### config.mk
export PLATFORM = asap7
export DESIGN_NAME = alu_op_sequencer
export DESIGN_NICKNAME = d
export VERILOG_FILES = /design/src/rtl/alu_op_sequencer.sv
export SDC_FILE = /design/constraint.sdc
export NUM_CORES = 1
export LEC_CHECK = 0
export BUFFER_PORTS_ARGS = -buffer_cell BUFx2_ASAP7_75t_R
export CELL_PAD_IN_SITES_DETAIL_PLACEMENT = 0
export CELL_PAD_IN_SITES_GLOBAL_PLACEMENT = 1
export CORE_MARGIN = 1
export CORE_UTILIZATION = 49
export CORNER = WC
export DETAILED_ROUTE_END_ITERATION = 16
export PLACE_DENSITY_LB_ADDON = 0.1
export SYNTH_ARGS = -nofsm -noshare
export SYNTH_HDL_FRONTEND = slang
export SYNTH_SLANG_ARGS = --single-unit
### constraint.sdc
# times in ps, capacitances in fF
create_clock -name clk -period 502 [get_ports clk]
set_input_delay 100.4 -clock clk [delete_from_list [all_inputs] [get_ports clk]]
set_output_delay 100.4 -clock clk [all_outputs]
set_load 1 [all_outputs]
### src/rtl/alu_op_sequencer.sv
// Command-side sequencer for the 16-bit ALU: decodes register-to-register instructions, reads an
// internal register file, issues one ALU operation and returns the result over a handshake.
module alu_op_sequencer #(
    parameter int unsigned NREGS = 8,
    parameter int unsigned DW    = 16
) (
    input  logic                     clk,
    input  logic                     rst_n,
    input  logic                     instr_valid,
    output logic                     instr_ready,
    input  logic [13:0]              instr,
    input  logic                     ld_en,
    input  logic [$clog2(NREGS)-1:0] ld_addr,
    input  logic [DW-1:0]            ld_data,
    output logic [DW-1:0]            alu_a,
    output logic [DW-1:0]            alu_b,
    output logic [4:0]               alu_code,
    input  logic [DW-1:0]            alu_c,
    output logic                     res_valid,
    input  logic                     res_ready,
    output logic [DW-1:0]            res_data,
    output logic [$clog2(NREGS)-1:0] res_rd,
    output logic                     res_err,
    input  logic [$clog2(NREGS)-1:0] dbg_addr,
    output logic [DW-1:0]            dbg_data
);

    localparam int unsigned AW = $clog2(NREGS);

    typedef enum logic [1:0] {
        StIdle,
        StIssue,
        StResp
    } state_e;

    state_e          state_q, state_d;
    logic [DW-1:0]   regs_q [NREGS];
    logic [DW-1:0]   regs_d [NREGS];
    logic [4:0]      code_q, code_d;
    logic [AW-1:0]   rd_q, rd_d;
    logic [DW-1:0]   alu_a_q, alu_a_d;
    logic [DW-1:0]   alu_b_q, alu_b_d;
    logic            instr_ready_q, instr_ready_d;
    logic            res_valid_q, res_valid_d;
    logic [DW-1:0]   res_data_q, res_data_d;
    logic [AW-1:0]   res_rd_q, res_rd_d;
    logic            res_err_q, res_err_d;

    logic [4:0]      instr_code;
    logic [AW-1:0]   instr_rd;
    logic [AW-1:0]   instr_rs1;
    logic [AW-1:0]   instr_rs2;
    logic [DW-1:0]   op_a_fwd;
    logic [DW-1:0]   op_b_fwd;
    logic            code_legal;

    assign instr_code = instr[13:9];
    assign instr_rd   = instr[8:6];
    assign instr_rs1  = instr[5:3];
    assign instr_rs2  = instr[2:0];

    // Operands are captured on the accept edge; forward a coincident load so the ISSUE cycle
    // sees exactly what the register file holds after that edge.
    assign op_a_fwd = (ld_en && (ld_addr == instr_rs1)) ? ld_data : regs_q[instr_rs1];
    assign op_b_fwd = (ld_en && (ld_addr == instr_rs2)) ? ld_data : regs_q[instr_rs2];

    assign code_legal = code_q inside {[5'd0 : 5'd5], 5'd8, 5'd9, 5'd10, 5'd12,
                                       [5'd16 : 5'd19], [5'd24 : 5'd29]};

    always_comb begin
        state_d       = state_q;
        regs_d        = regs_q;
        code_d        = code_q;
        rd_d          = rd_q;
        alu_a_d       = alu_a_q;
        alu_b_d       = alu_b_q;
        instr_ready_d = instr_ready_q;
        res_valid_d   = res_valid_q;
        res_data_d    = res_data_q;
        res_rd_d      = res_rd_q;
        res_err_d     = res_err_q;

        if (ld_en) begin
            regs_d[ld_addr] = ld_data;
        end

        unique case (state_q)
            StIdle: begin
                if (instr_valid && instr_ready_q) begin
                    code_d        = instr_code;
                    rd_d          = instr_rd;
                    alu_a_d       = op_a_fwd;
                    alu_b_d       = op_b_fwd;
                    instr_ready_d = 1'b0;
                    state_d       = StIssue;
                end
            end
            StIssue: begin
                res_rd_d    = rd_q;
                res_valid_d = 1'b1;
                state_d     = StResp;
                if (code_legal) begin
                    res_data_d   = alu_c;
                    res_err_d    = 1'b0;
                    // Assigned after the load so the ALU writeback wins on an address clash.
                    regs_d[rd_q] = alu_c;
                end else begin
                    res_data_d = '0;
                    res_err_d  = 1'b1;
                end
            end
            StResp: begin
                if (res_ready) begin
                    res_valid_d   = 1'b0;
                    instr_ready_d = 1'b1;
                    state_d       = StIdle;
                end
            end
            default: begin
                state_d = StIdle;
            end
        endcase
    end

    always_ff @(posedge clk or negedge rst_n) begin
        if (!rst_n) begin
            state_q       <= StIdle;
            regs_q        <= '{default: '0};
            code_q        <= '0;
            rd_q          <= '0;
            alu_a_q       <= '0;
            alu_b_q       <= '0;
            instr_ready_q <= 1'b1;
            res_valid_q   <= 1'b0;
            res_data_q    <= '0;
            res_rd_q      <= '0;
            res_err_q     <= 1'b0;
        end else begin
            state_q       <= state_d;
            regs_q        <= regs_d;
            code_q        <= code_d;
            rd_q          <= rd_d;
            alu_a_q       <= alu_a_d;
            alu_b_q       <= alu_b_d;
            instr_ready_q <= instr_ready_d;
            res_valid_q   <= res_valid_d;
            res_data_q    <= res_data_d;
            res_rd_q      <= res_rd_d;
            res_err_q     <= res_err_d;
        end
    end

    assign instr_ready = instr_ready_q;
    assign alu_a       = alu_a_q;
    assign alu_b       = alu_b_q;
    assign alu_code    = code_q;
    assign res_valid   = res_valid_q;
    assign res_data    = res_data_q;
    assign res_rd      = res_rd_q;
    assign res_err     = res_err_q;
    assign dbg_data    = regs_q[dbg_addr];

endmodule

### asap7_excerpts/config.mk
# From asap7/config.mk (excerpt)
# The design's config.mk overrides what is set with ?=.
export DONT_USE_CELLS          = *x1p*_ASAP7* *xp*_ASAP7*
export DONT_USE_CELLS          += SDF* ICG*
export IO_PLACER_H             ?= M4
export IO_PLACER_V             ?= M5
export MIN_ROUTING_LAYER       ?= M2
export MIN_CLK_ROUTING_LAYER   ?= M4
export MAX_ROUTING_LAYER       ?= M7
### asap7_excerpts/tech.lef
# From asap7/lef/asap7_tech_1x_201209.lef (excerpt)
LAYER M2
  TYPE ROUTING ;
  DIRECTION HORIZONTAL ;
  WIDTH 0.018 ;
  PITCH 0.045 0.036 ;
END M2
LAYER M3
  TYPE ROUTING ;
  DIRECTION VERTICAL ;
  PITCH 0.036 ;
  WIDTH 0.018 ;
END M3
LAYER M4
  TYPE ROUTING ;
  DIRECTION HORIZONTAL ;
  PITCH 0.048 ;
  WIDTH 0.024 ;
END M4
LAYER M5
  TYPE ROUTING ;
  DIRECTION VERTICAL ;
  PITCH 0.048 ;
  WIDTH 0.024 ;
END M5
LAYER M6
  TYPE ROUTING ;
  DIRECTION HORIZONTAL ;
  PITCH 0.064 ;
  WIDTH 0.032 ;
END M6
LAYER M7
  TYPE ROUTING ;
  DIRECTION VERTICAL ;
  PITCH 0.064 ;
  WIDTH 0.032 ;
  TYPE ROUTING ;
  DIRECTION VERTICAL ;
END M7
# From asap7/lef/asap7sc7p5t_28_R_1x_220121a.lef (excerpt)
SITE asap7sc7p5t
  CLASS CORE ;
  SIZE 0.054 BY 0.270 ;
END asap7sc7p5t
### asap7_excerpts/setRC.tcl
# From asap7/setRC.tcl (excerpt)
# Resistance in kohm and capacitance in fF, per um of wire. Final timing uses extracted values instead.
set_layer_rc -layer M2 -resistance 4.62311E-02 -capacitance 1.84542E-01
set_layer_rc -layer M3 -resistance 3.63251E-02 -capacitance 1.53955E-01
set_layer_rc -layer M4 -resistance 2.03083E-02 -capacitance 1.89434E-01
set_layer_rc -layer M5 -resistance 1.93005E-02 -capacitance 1.71593E-01
set_layer_rc -layer M6 -resistance 1.18619E-02 -capacitance 1.76146E-01
set_layer_rc -layer M7 -resistance 1.25311E-02 -capacitance 1.47030E-01
set_wire_rc -signal -resistance 3.23151E-02 -capacitance 1.73323E-01
set_wire_rc -clock -resistance 5.13971E-02 -capacitance 1.44549E-01
### asap7_excerpts/cells.lib
/* Parts of the Liberty data used for synthesis and timing (excerpt, values as in the source). It
   holds, for a selection of cell families, the type with the most total area after synthesis. It
   also covers part of the worst setup path after synthesis. Some of that path's arcs have their
   delay table, with only the index points near the path's slews and loads. Where several tables fit
   an arc's edges, the slowest sets its delay; tables that set no delay on this path are left out.
   The other tables are samples, cut to their first index points. All files have the units and
   conditions of the first. Everything else is left out. */
/* asap7/lib/NLDM/asap7sc7p5t_INVBUF_RVT_SS_nldm_220122.lib.gz */
library (asap7sc7p5t_INVBUF_RVT_SS_nldm_211120) {
  delay_model : table_lookup;
  capacitive_load_unit (1,ff);
  leakage_power_unit : "1pW";
  time_unit : "1ps";
  voltage_unit : "1V";
  nom_temperature : 100;
  nom_voltage : 0.63;
  operating_conditions (PVT_0P63V_100C) {
    process : 1;
    temperature : 100;
    voltage : 0.63;
  }
  lu_table_template (delay_template_7x7_x1) {
    variable_1 : input_net_transition;
    variable_2 : total_output_net_capacitance;
  }
  cell (BUFx2_ASAP7_75t_R) {
    area : 0.0729;
    pin (Y) {
      direction : output;
      function : "A";
      timing () {
        related_pin : "A";
        timing_sense : positive_unate;
        timing_type : combinational;
        cell_rise (delay_template_7x7_x1) {
          index_1 ("5, 10, 20, 40, 80");
          index_2 ("2.88, 5.76, 11.52, 23.04");
          values ( \
            "29.7048, 39.3654, 58.0474, 95.0163", \
            "31.6256, 41.1868, 59.9505, 96.839", \
            "35.1704, 44.8399, 63.53, 100.531", \
            "41.9959, 51.6744, 70.2806, 107.291", \
            "52.3365, 62.1418, 80.8792, 117.768" \
          );
        }
      }
    }
    pin (A) {
      direction : input;
      capacitance : 0.5065;
    }
  }
}
/* asap7/lib/NLDM/asap7sc7p5t_OA_RVT_SS_nldm_211120.lib.gz */
library (asap7sc7p5t_OA_RVT_SS_nldm_211120) {
  lu_table_template (delay_template_7x7_x1) {
    variable_1 : input_net_transition;
    variable_2 : total_output_net_capacitance;
  }
  power_lut_template (power_template_7x7_x1) {
    variable_1 : input_transition_time;
    variable_2 : total_output_net_capacitance;
  }
  cell (OA211x2_ASAP7_75t_R) {
    area : 0.11664;
    leakage_power () {
      value : 2244.72;
    }
    pin (Y) {
      direction : output;
      function : "(A1 * B * C) + (A2 * B * C)";
      timing () {
        related_pin : "C";
        timing_sense : positive_unate;
        timing_type : combinational;
        when : "(A1 * A2 * B)";
        cell_fall (delay_template_7x7_x1) {
          index_1 ("20, 40");
          index_2 ("1.44, 2.88");
          values ( \
            "60.2558, 66.5479", \
            "67.6786, 73.9354" \
          );
        }
      }
      internal_power () {
        related_pin : "C";
        when : "(!A1 * A2 * B)";
        rise_power (power_template_7x7_x1) {
          index_1 ("5, 10, 20");
          index_2 ("1.44, 2.88");
          values ( \
            "0.144204, 0.147983", \
            "0.143526, 0.147316", \
            "0.142332, 0.146423" \
          );
        }
      }
    }
    pin (A1) {
      direction : input;
      capacitance : 0.452518;
    }
    pin (A2) {
      direction : input;
      capacitance : 0.481403;
    }
    pin (B) {
      direction : input;
      capacitance : 0.364942;
    }
    pin (C) {
      direction : input;
      capacitance : 0.375156;
    }
  }
}
/* asap7/lib/NLDM/asap7sc7p5t_SEQ_RVT_SS_nldm_220123.lib */
library (asap7sc7p5t_SEQ_RVT_SS_nldm_220123) {
  power_lut_template (passive_power_template_7x1) {
    variable_1 : input_transition_time;
  }
  cell (DFFASRHQNx1_ASAP7_75t_R) {
    area : 0.37908;
    leakage_power () {
      value : 4004.39;
    }
    pin (QN) {
      direction : output;
      function : "IQN";
    }
    pin (CLK) {
      direction : input;
      capacitance : 0.433982;
      internal_power () {
        when : "(!D * !RESETN * !SETN * !QN)";
        rise_power (passive_power_template_7x1) {
          index_1 ("5, 10");
          values ( \
            "0.212268, 0.210696" \
          );
        }
      }
    }
    pin (D) {
      direction : input;
      capacitance : 0.527811;
    }
    pin (RESETN) {
      direction : input;
      capacitance : 0.704025;
    }
    pin (SETN) {
      direction : input;
      capacitance : 1.02641;
    }
    ff (IQN,IQNN) {
      clear : "!SETN";
      clocked_on : "CLK";
      next_state : "!D";
      preset : "!RESETN";
    }
  }
}
/* asap7/lib/NLDM/asap7sc7p5t_SIMPLE_RVT_SS_nldm_211120.lib.gz */
library (asap7sc7p5t_SIMPLE_RVT_SS_nldm_211120) {
  lu_table_template (delay_template_7x7_x1) {
    variable_1 : input_net_transition;
    variable_2 : total_output_net_capacitance;
  }
  cell (AND2x2_ASAP7_75t_R) {
    area : 0.08748;
    pin (Y) {
      direction : output;
      function : "(A * B)";
      timing () {
        related_pin : "A";
        timing_sense : positive_unate;
        timing_type : combinational;
        cell_fall (delay_template_7x7_x1) {
          index_1 ("5, 10, 20");
          index_2 ("1.44, 2.88, 5.76");
          values ( \
            "29.7527, 34.4868, 42.5076", \
            "31.3607, 36.1011, 44.1189", \
            "34.9035, 39.6551, 47.6741" \
          );
        }
      }
    }
    pin (A) {
      direction : input;
      capacitance : 0.447496;
    }
    pin (B) {
      direction : input;
      capacitance : 0.490388;
    }
  }
  cell (NAND2x1_ASAP7_75t_R) {
    area : 0.08748;
    leakage_power () {
      value : 1019.9;
    }
    pin (Y) {
      direction : output;
      function : "(!A) + (!B)";
      timing () {
        related_pin : "B";
        timing_sense : negative_unate;
        timing_type : combinational;
        cell_fall (delay_template_7x7_x1) {
          index_1 ("40, 80, 160");
          index_2 ("0.72, 1.44, 2.88");
          values ( \
            "17.6222, 22.6604, 30.5918", \
            "22.5577, 29.4689, 40.4363", \
            "28.3729, 38.0318, 53.0942" \
          );
        }
      }
    }
    pin (A) {
      direction : input;
      capacitance : 0.924899;
    }
    pin (B) {
      direction : input;
      capacitance : 0.924444;
    }
  }
  cell (OR3x1_ASAP7_75t_R) {
    area : 0.08748;
    pin (Y) {
      direction : output;
      function : "(A) + (B) + (C)";
      timing () {
        related_pin : "C";
        timing_sense : positive_unate;
        timing_type : combinational;
        cell_fall (delay_template_7x7_x1) {
          index_1 ("10, 20");
          index_2 ("0.72, 1.44, 2.88");
          values ( \
            "44.2832, 49.8127, 58.8612", \
            "46.2898, 51.8108, 60.8392" \
          );
        }
      }
    }
    pin (A) {
      direction : input;
      capacitance : 0.549179;
    }
    pin (B) {
      direction : input;
      capacitance : 0.510903;
    }
    pin (C) {
      direction : input;
      capacitance : 0.511424;
    }
  }
}
Use of the excerpt's cells after synthesis.
Cells by type: DFFASRHQNx1 (number 192, area of all instances 72.783 um^2); OA211x2 (number 186, area of all instances 21.695 um^2); NAND2x1 (number 240, area of all instances 20.995 um^2); BUFx2 (number 168, area of all instances 12.247 um^2); OR3x1 (number 51, area of all instances 4.461 um^2); AND2x2 (number 31, area of all instances 2.712 um^2); other types (24) (number 784, area of all instances 71.719 um^2); total (number 1652, area of all instances 206.613 um^2).

Cell delays on the worst setup path before layout. No wires, ideal clock.

Kind: input port to output port. Arrival at the input port: 100.4 ps.

Arcs: BUFx2 (arc A -> Y, edges rise -> rise, input slew 0.0 ps, fanout 10, load capacitance 5.06 fF, arc delay 35.2 ps); BUFx2 (arc A -> Y, edges rise -> rise, input slew 41.5 ps, fanout 10, load capacitance 9.24 fF, arc delay 63.3 ps); NAND2x1 (arc B -> Y, edges rise -> fall, input slew 70.8 ps, fanout 1, load capacitance 0.37 fF, arc delay 18.3 ps); OA211x2 (arc C -> Y, edges fall -> fall, input slew 21.1 ps, fanout 1, load capacitance 0.51 fF, arc delay 56.6 ps); OR3x1 (arc C -> Y, edges fall -> fall, input slew 19.7 ps, fanout 1, load capacitance 0.44 fF, arc delay 44.1 ps); AND2x2 (arc A -> Y, edges fall -> fall, input slew 16.1 ps, fanout 1, load capacitance 1.00 fF, arc delay 32.1 ps).

Data arrival time: 349.9 ps. Required time: 401.6 ps. Slack: 51.7 ps.

==> impl_metrics.tcl <==
set metrics [dict create \
    synth_xor_area_share_pct 0.466 \
    yosys.cell_types.count 30 \
    p_comb_share_pct 53.3 \
    path_cells "INVx1, OA211x2, OR3x1, AND2x2, BUFx6f" \
    firstDrtPassIters 6 \
    die_x_um 22.5 \
    drv_slew 0 \
    multi_input_area_um2 113 \
    viasPerCell 8.38 \
    arrival_ps 423 \
    power_density_nw_per_um2 8420 \
    status "finished with violations" \
    antennaDiodeCount 0 \
    layout_setup_ws_ps -21.6 \
    required_ps 402 \
    endpoint_kind "output pin" \
    nFillCells 2408 \
    cp_slowest_cell "DFFASRHQNx1" \
    grt_pass1_vias 15400 \
    postSynthCellCount 1652 \
    fin_worst_skew_ps 8.63 \
    place.gp.congestion 0.602 \
    rsz0062_at_grt "yes" \
    yosysTopAreaCell "DFFASRHQNx1" \
    root_buffer "BUFx4" \
    synth_area_um2 207 \
    ios 132 \
    hold_path.class "in2reg" \
    row_count 75 \
    post-route-util_pct 58.0 \
    seqCellArea_um2 72.8 \
    drt_iter0_markers 519 \
    p_int_w 0.00126 \
    synth_adder_area_share_pct 0 \
    reg2reg_depth 5 \
    seqPwrFrac_pct 32.2 \
    clk_pin_slew_worst_paths_ps 28 \
    synth-simple-area-share_pct 26.5 \
    cp_max_fo 2 \
    drive_gt1_share_pct 42.0 \
    hold_path_depth 2 \
    stdcell_count 2202 \
    setup-violations-final 16 \
    synth-seq-cells 192 \
    port_buffers 131 \
    clk_latency_ps 133 \
    min_period_over_period_pct 104 \
    dieArea_um2 508 \
    start_util_pct 49.9 \
    crit_type "reg2out" \
    grt_max_degree 64 \
    cts_buffers 17 \
    core_um2 414 \
    grt_usage_pct 16.1 \
    cts.sinks 192 \
    power.static_leakage_nw 2350 \
    p_sw_w 0.000759 \
    critPathLaunchType "register" \
    placedCellCount 2027 \
    drc 0 \
    hold_viol 0 \
    synth_area_per_cell_um2 0.125 \
    drv_cap 0 \
    synth_warnings 1 \
    wl_per_cell_um 3.14 \
    grt_pass1_wl_mm 9.75 \
    p_sw_share_pct 37.4 \
    dpl.hpwl_mm 4.54 \
    synth_compound_area_share_pct 27.9 \
    power_w 0.00203 \
    grt-ovfl-total 0 \
    seq_area_frac_synth_pct 35.2 \
    clockBufferDepth 2 \
    fmax_mhz 1910 \
    ant_nets 0 \
    via_count 18500 \
    worst_slew_pin_slew_ps 242 \
    netlist.area_leader.share_pct 35.2 \
    syn2layout_area_growth_pct 16.4 \
    ir_drop_uv 3230 \
    ys_top_cells_by_area "DFFASRHQNx1 35%, OA211x2 11%, NAND2x1 10%" \
    finalNetCount 2096 \
    drt-total-wl_mm 6.92 \
    maxSlewHeadroom_pct 24.4 \
    cp_slowest_stage_delay_ps 107 \
    synth_comb_area_leader "compound AO/OA/AOI/OAI gates" \
    tritoncts "built" \
    cts_htree_levels 4 \
    die_h_um 22.5 \
    violations "negative setup slack" \
    clockPowerShare_pct 14.5 \
    fin_crit_ps 524 \
]
## metrics by stage
step                setup TNS, ps  area, µm²  hold slack [ps]  worst slack, ps
floorplan                       0        215             57.6             51.7
global placement                0        224             90.0             17.1
detailed placement              0        224             89.3             12.0
CTS                          -232        239             2.86            -25.5
global route                 -418        241             6.41            -33.9
finish                       -144        241             16.3            -21.6
## cell families (layout without fill, tap and decap cells)
kind of cell	count (synthesis)	in the layout
compound gates	533	533
flops	192	192
simple gates	594	594
other cells	1	192
buf+inv	326	535
xor+xnor	6	6
## power by group through the flow
stage / combinational, W / sequential, W / clock, W
floorplan: 0.000740 / 0.000681 / 0
global placement: 0.000894 / 0.000704 / 0
detailed placement: 0.000899 / 0.000704 / 0
CTS: 0.00106 / 0.000648 / 0.000296
global route: 0.00112 / 0.000659 / 0.000307
finish: 0.00108 / 0.000652 / 0.000294
## worst max-delay path, delay by kind of cell (launching register included)
kind / cells / cell delay (ps)
DFF: 1 / 107
buffers and inverters: 2 / 55
AOI/OAI and AO/OA: 1 / 51
and+or+nand+nor: 2 / 78
## cell usage in the layout (no fill, tap or decap), drive strengths merged, types with 8 or more instances in the layout
cell type,count
BUF,389
NAND2,241
DFFASRHQN,192
TIEHI,192
OA211,186
OA21,178
INV,144
OR4,140
AO21,125
NOR2,103
OR3,51
AND2,31
AO22,21
AND4,13
OA222,10
AO222,10
OR5,8
## registers in the layout, indices dropped and copies added, names as in the netlist
name and cells:
res_valid 1, res_rd 3, instr_ready 1, res_data 16
rd_q 3, regs_q 128, alu_code 5, state_q 2
res_err 1, alu_b 16, alu_a 16
## repair_timing
item | in CTS | in global routing
pin swaps | 85 | 38
setup buffers | 125 | 14
endpoints found under the hold margin | 59 | 3
resized for setup | 37 | 13
setup endpoints to repair | 16 | 16
hold buffers | 3 | 1
## area by class of cell
| class | count | area share, % |
|---|---|---|
| Clock buffer | 24 | 1.90 |
| Clock inverter | 8 | 0.497 |
| Inverter | 138 | 2.72 |
| Multi-Input combinational cell | 1133 | 47.1 |
| Sequential cell | 192 | 30.3 |
| Tap cell | 150 | 1.82 |
| Tie cell | 192 | 3.49 |
| Timing Repair Buffer | 365 | 12.2 |
## synthesized netlist by cell type
master,count
AND2x2,31
AND3x1,2
AND3x4,2
AND4x1,11
AND4x2,2
AO211x2,1
AO21x1,125
AO222x2,10
AO22x1,21
AOI211x1,1
AOI22x1,1
BUFx2,168
BUFx3,12
BUFx4f,2
BUFx6f,6
DFFASRHQNx1,192
INVx1,136
INVx2,2
NAND2x1,240
NAND2x2,1
NOR2x1,103
OA211x2,186
OA21x2,178
OA222x2,10
OR2x2,3
OR3x1,51
OR4x1,140
OR5x1,8
TIEHIx1,1
XNOR2x2,6
## metal layers
| metal | up-vias | wire length (µm) | global-route usage, % |
|---|---|---|---|
| M1 | 6410 | - | - |
| M2 | 10200 | 2330 | 37.6 |
| M3 | 1743 | 3280 | 31.7 |
| M4 | 128 | 1170 | 6.97 |
| M5 | 2 | 139 | 2.86 |
| M6 | 0 | 0 | 0 |
| M7 | - | 0 | 0 |
## path summary, 6_finish.rpt
path | end | start | slack [ps]
min in group asynchronous | regs_q[63] | rst_n | 31
worst min register to register | res_valid | res_valid | 90
worst min-delay path | res_data[7] | alu_c[7] | 16
max in group asynchronous | regs_q[37] | rst_n | 300
worst max register to register | regs_q[34] | state_q[0] | 15
worst max-delay path | dbg_data[13] | regs_q[61] | -22
No activity file was read; power rests on OpenSTA's default activity.
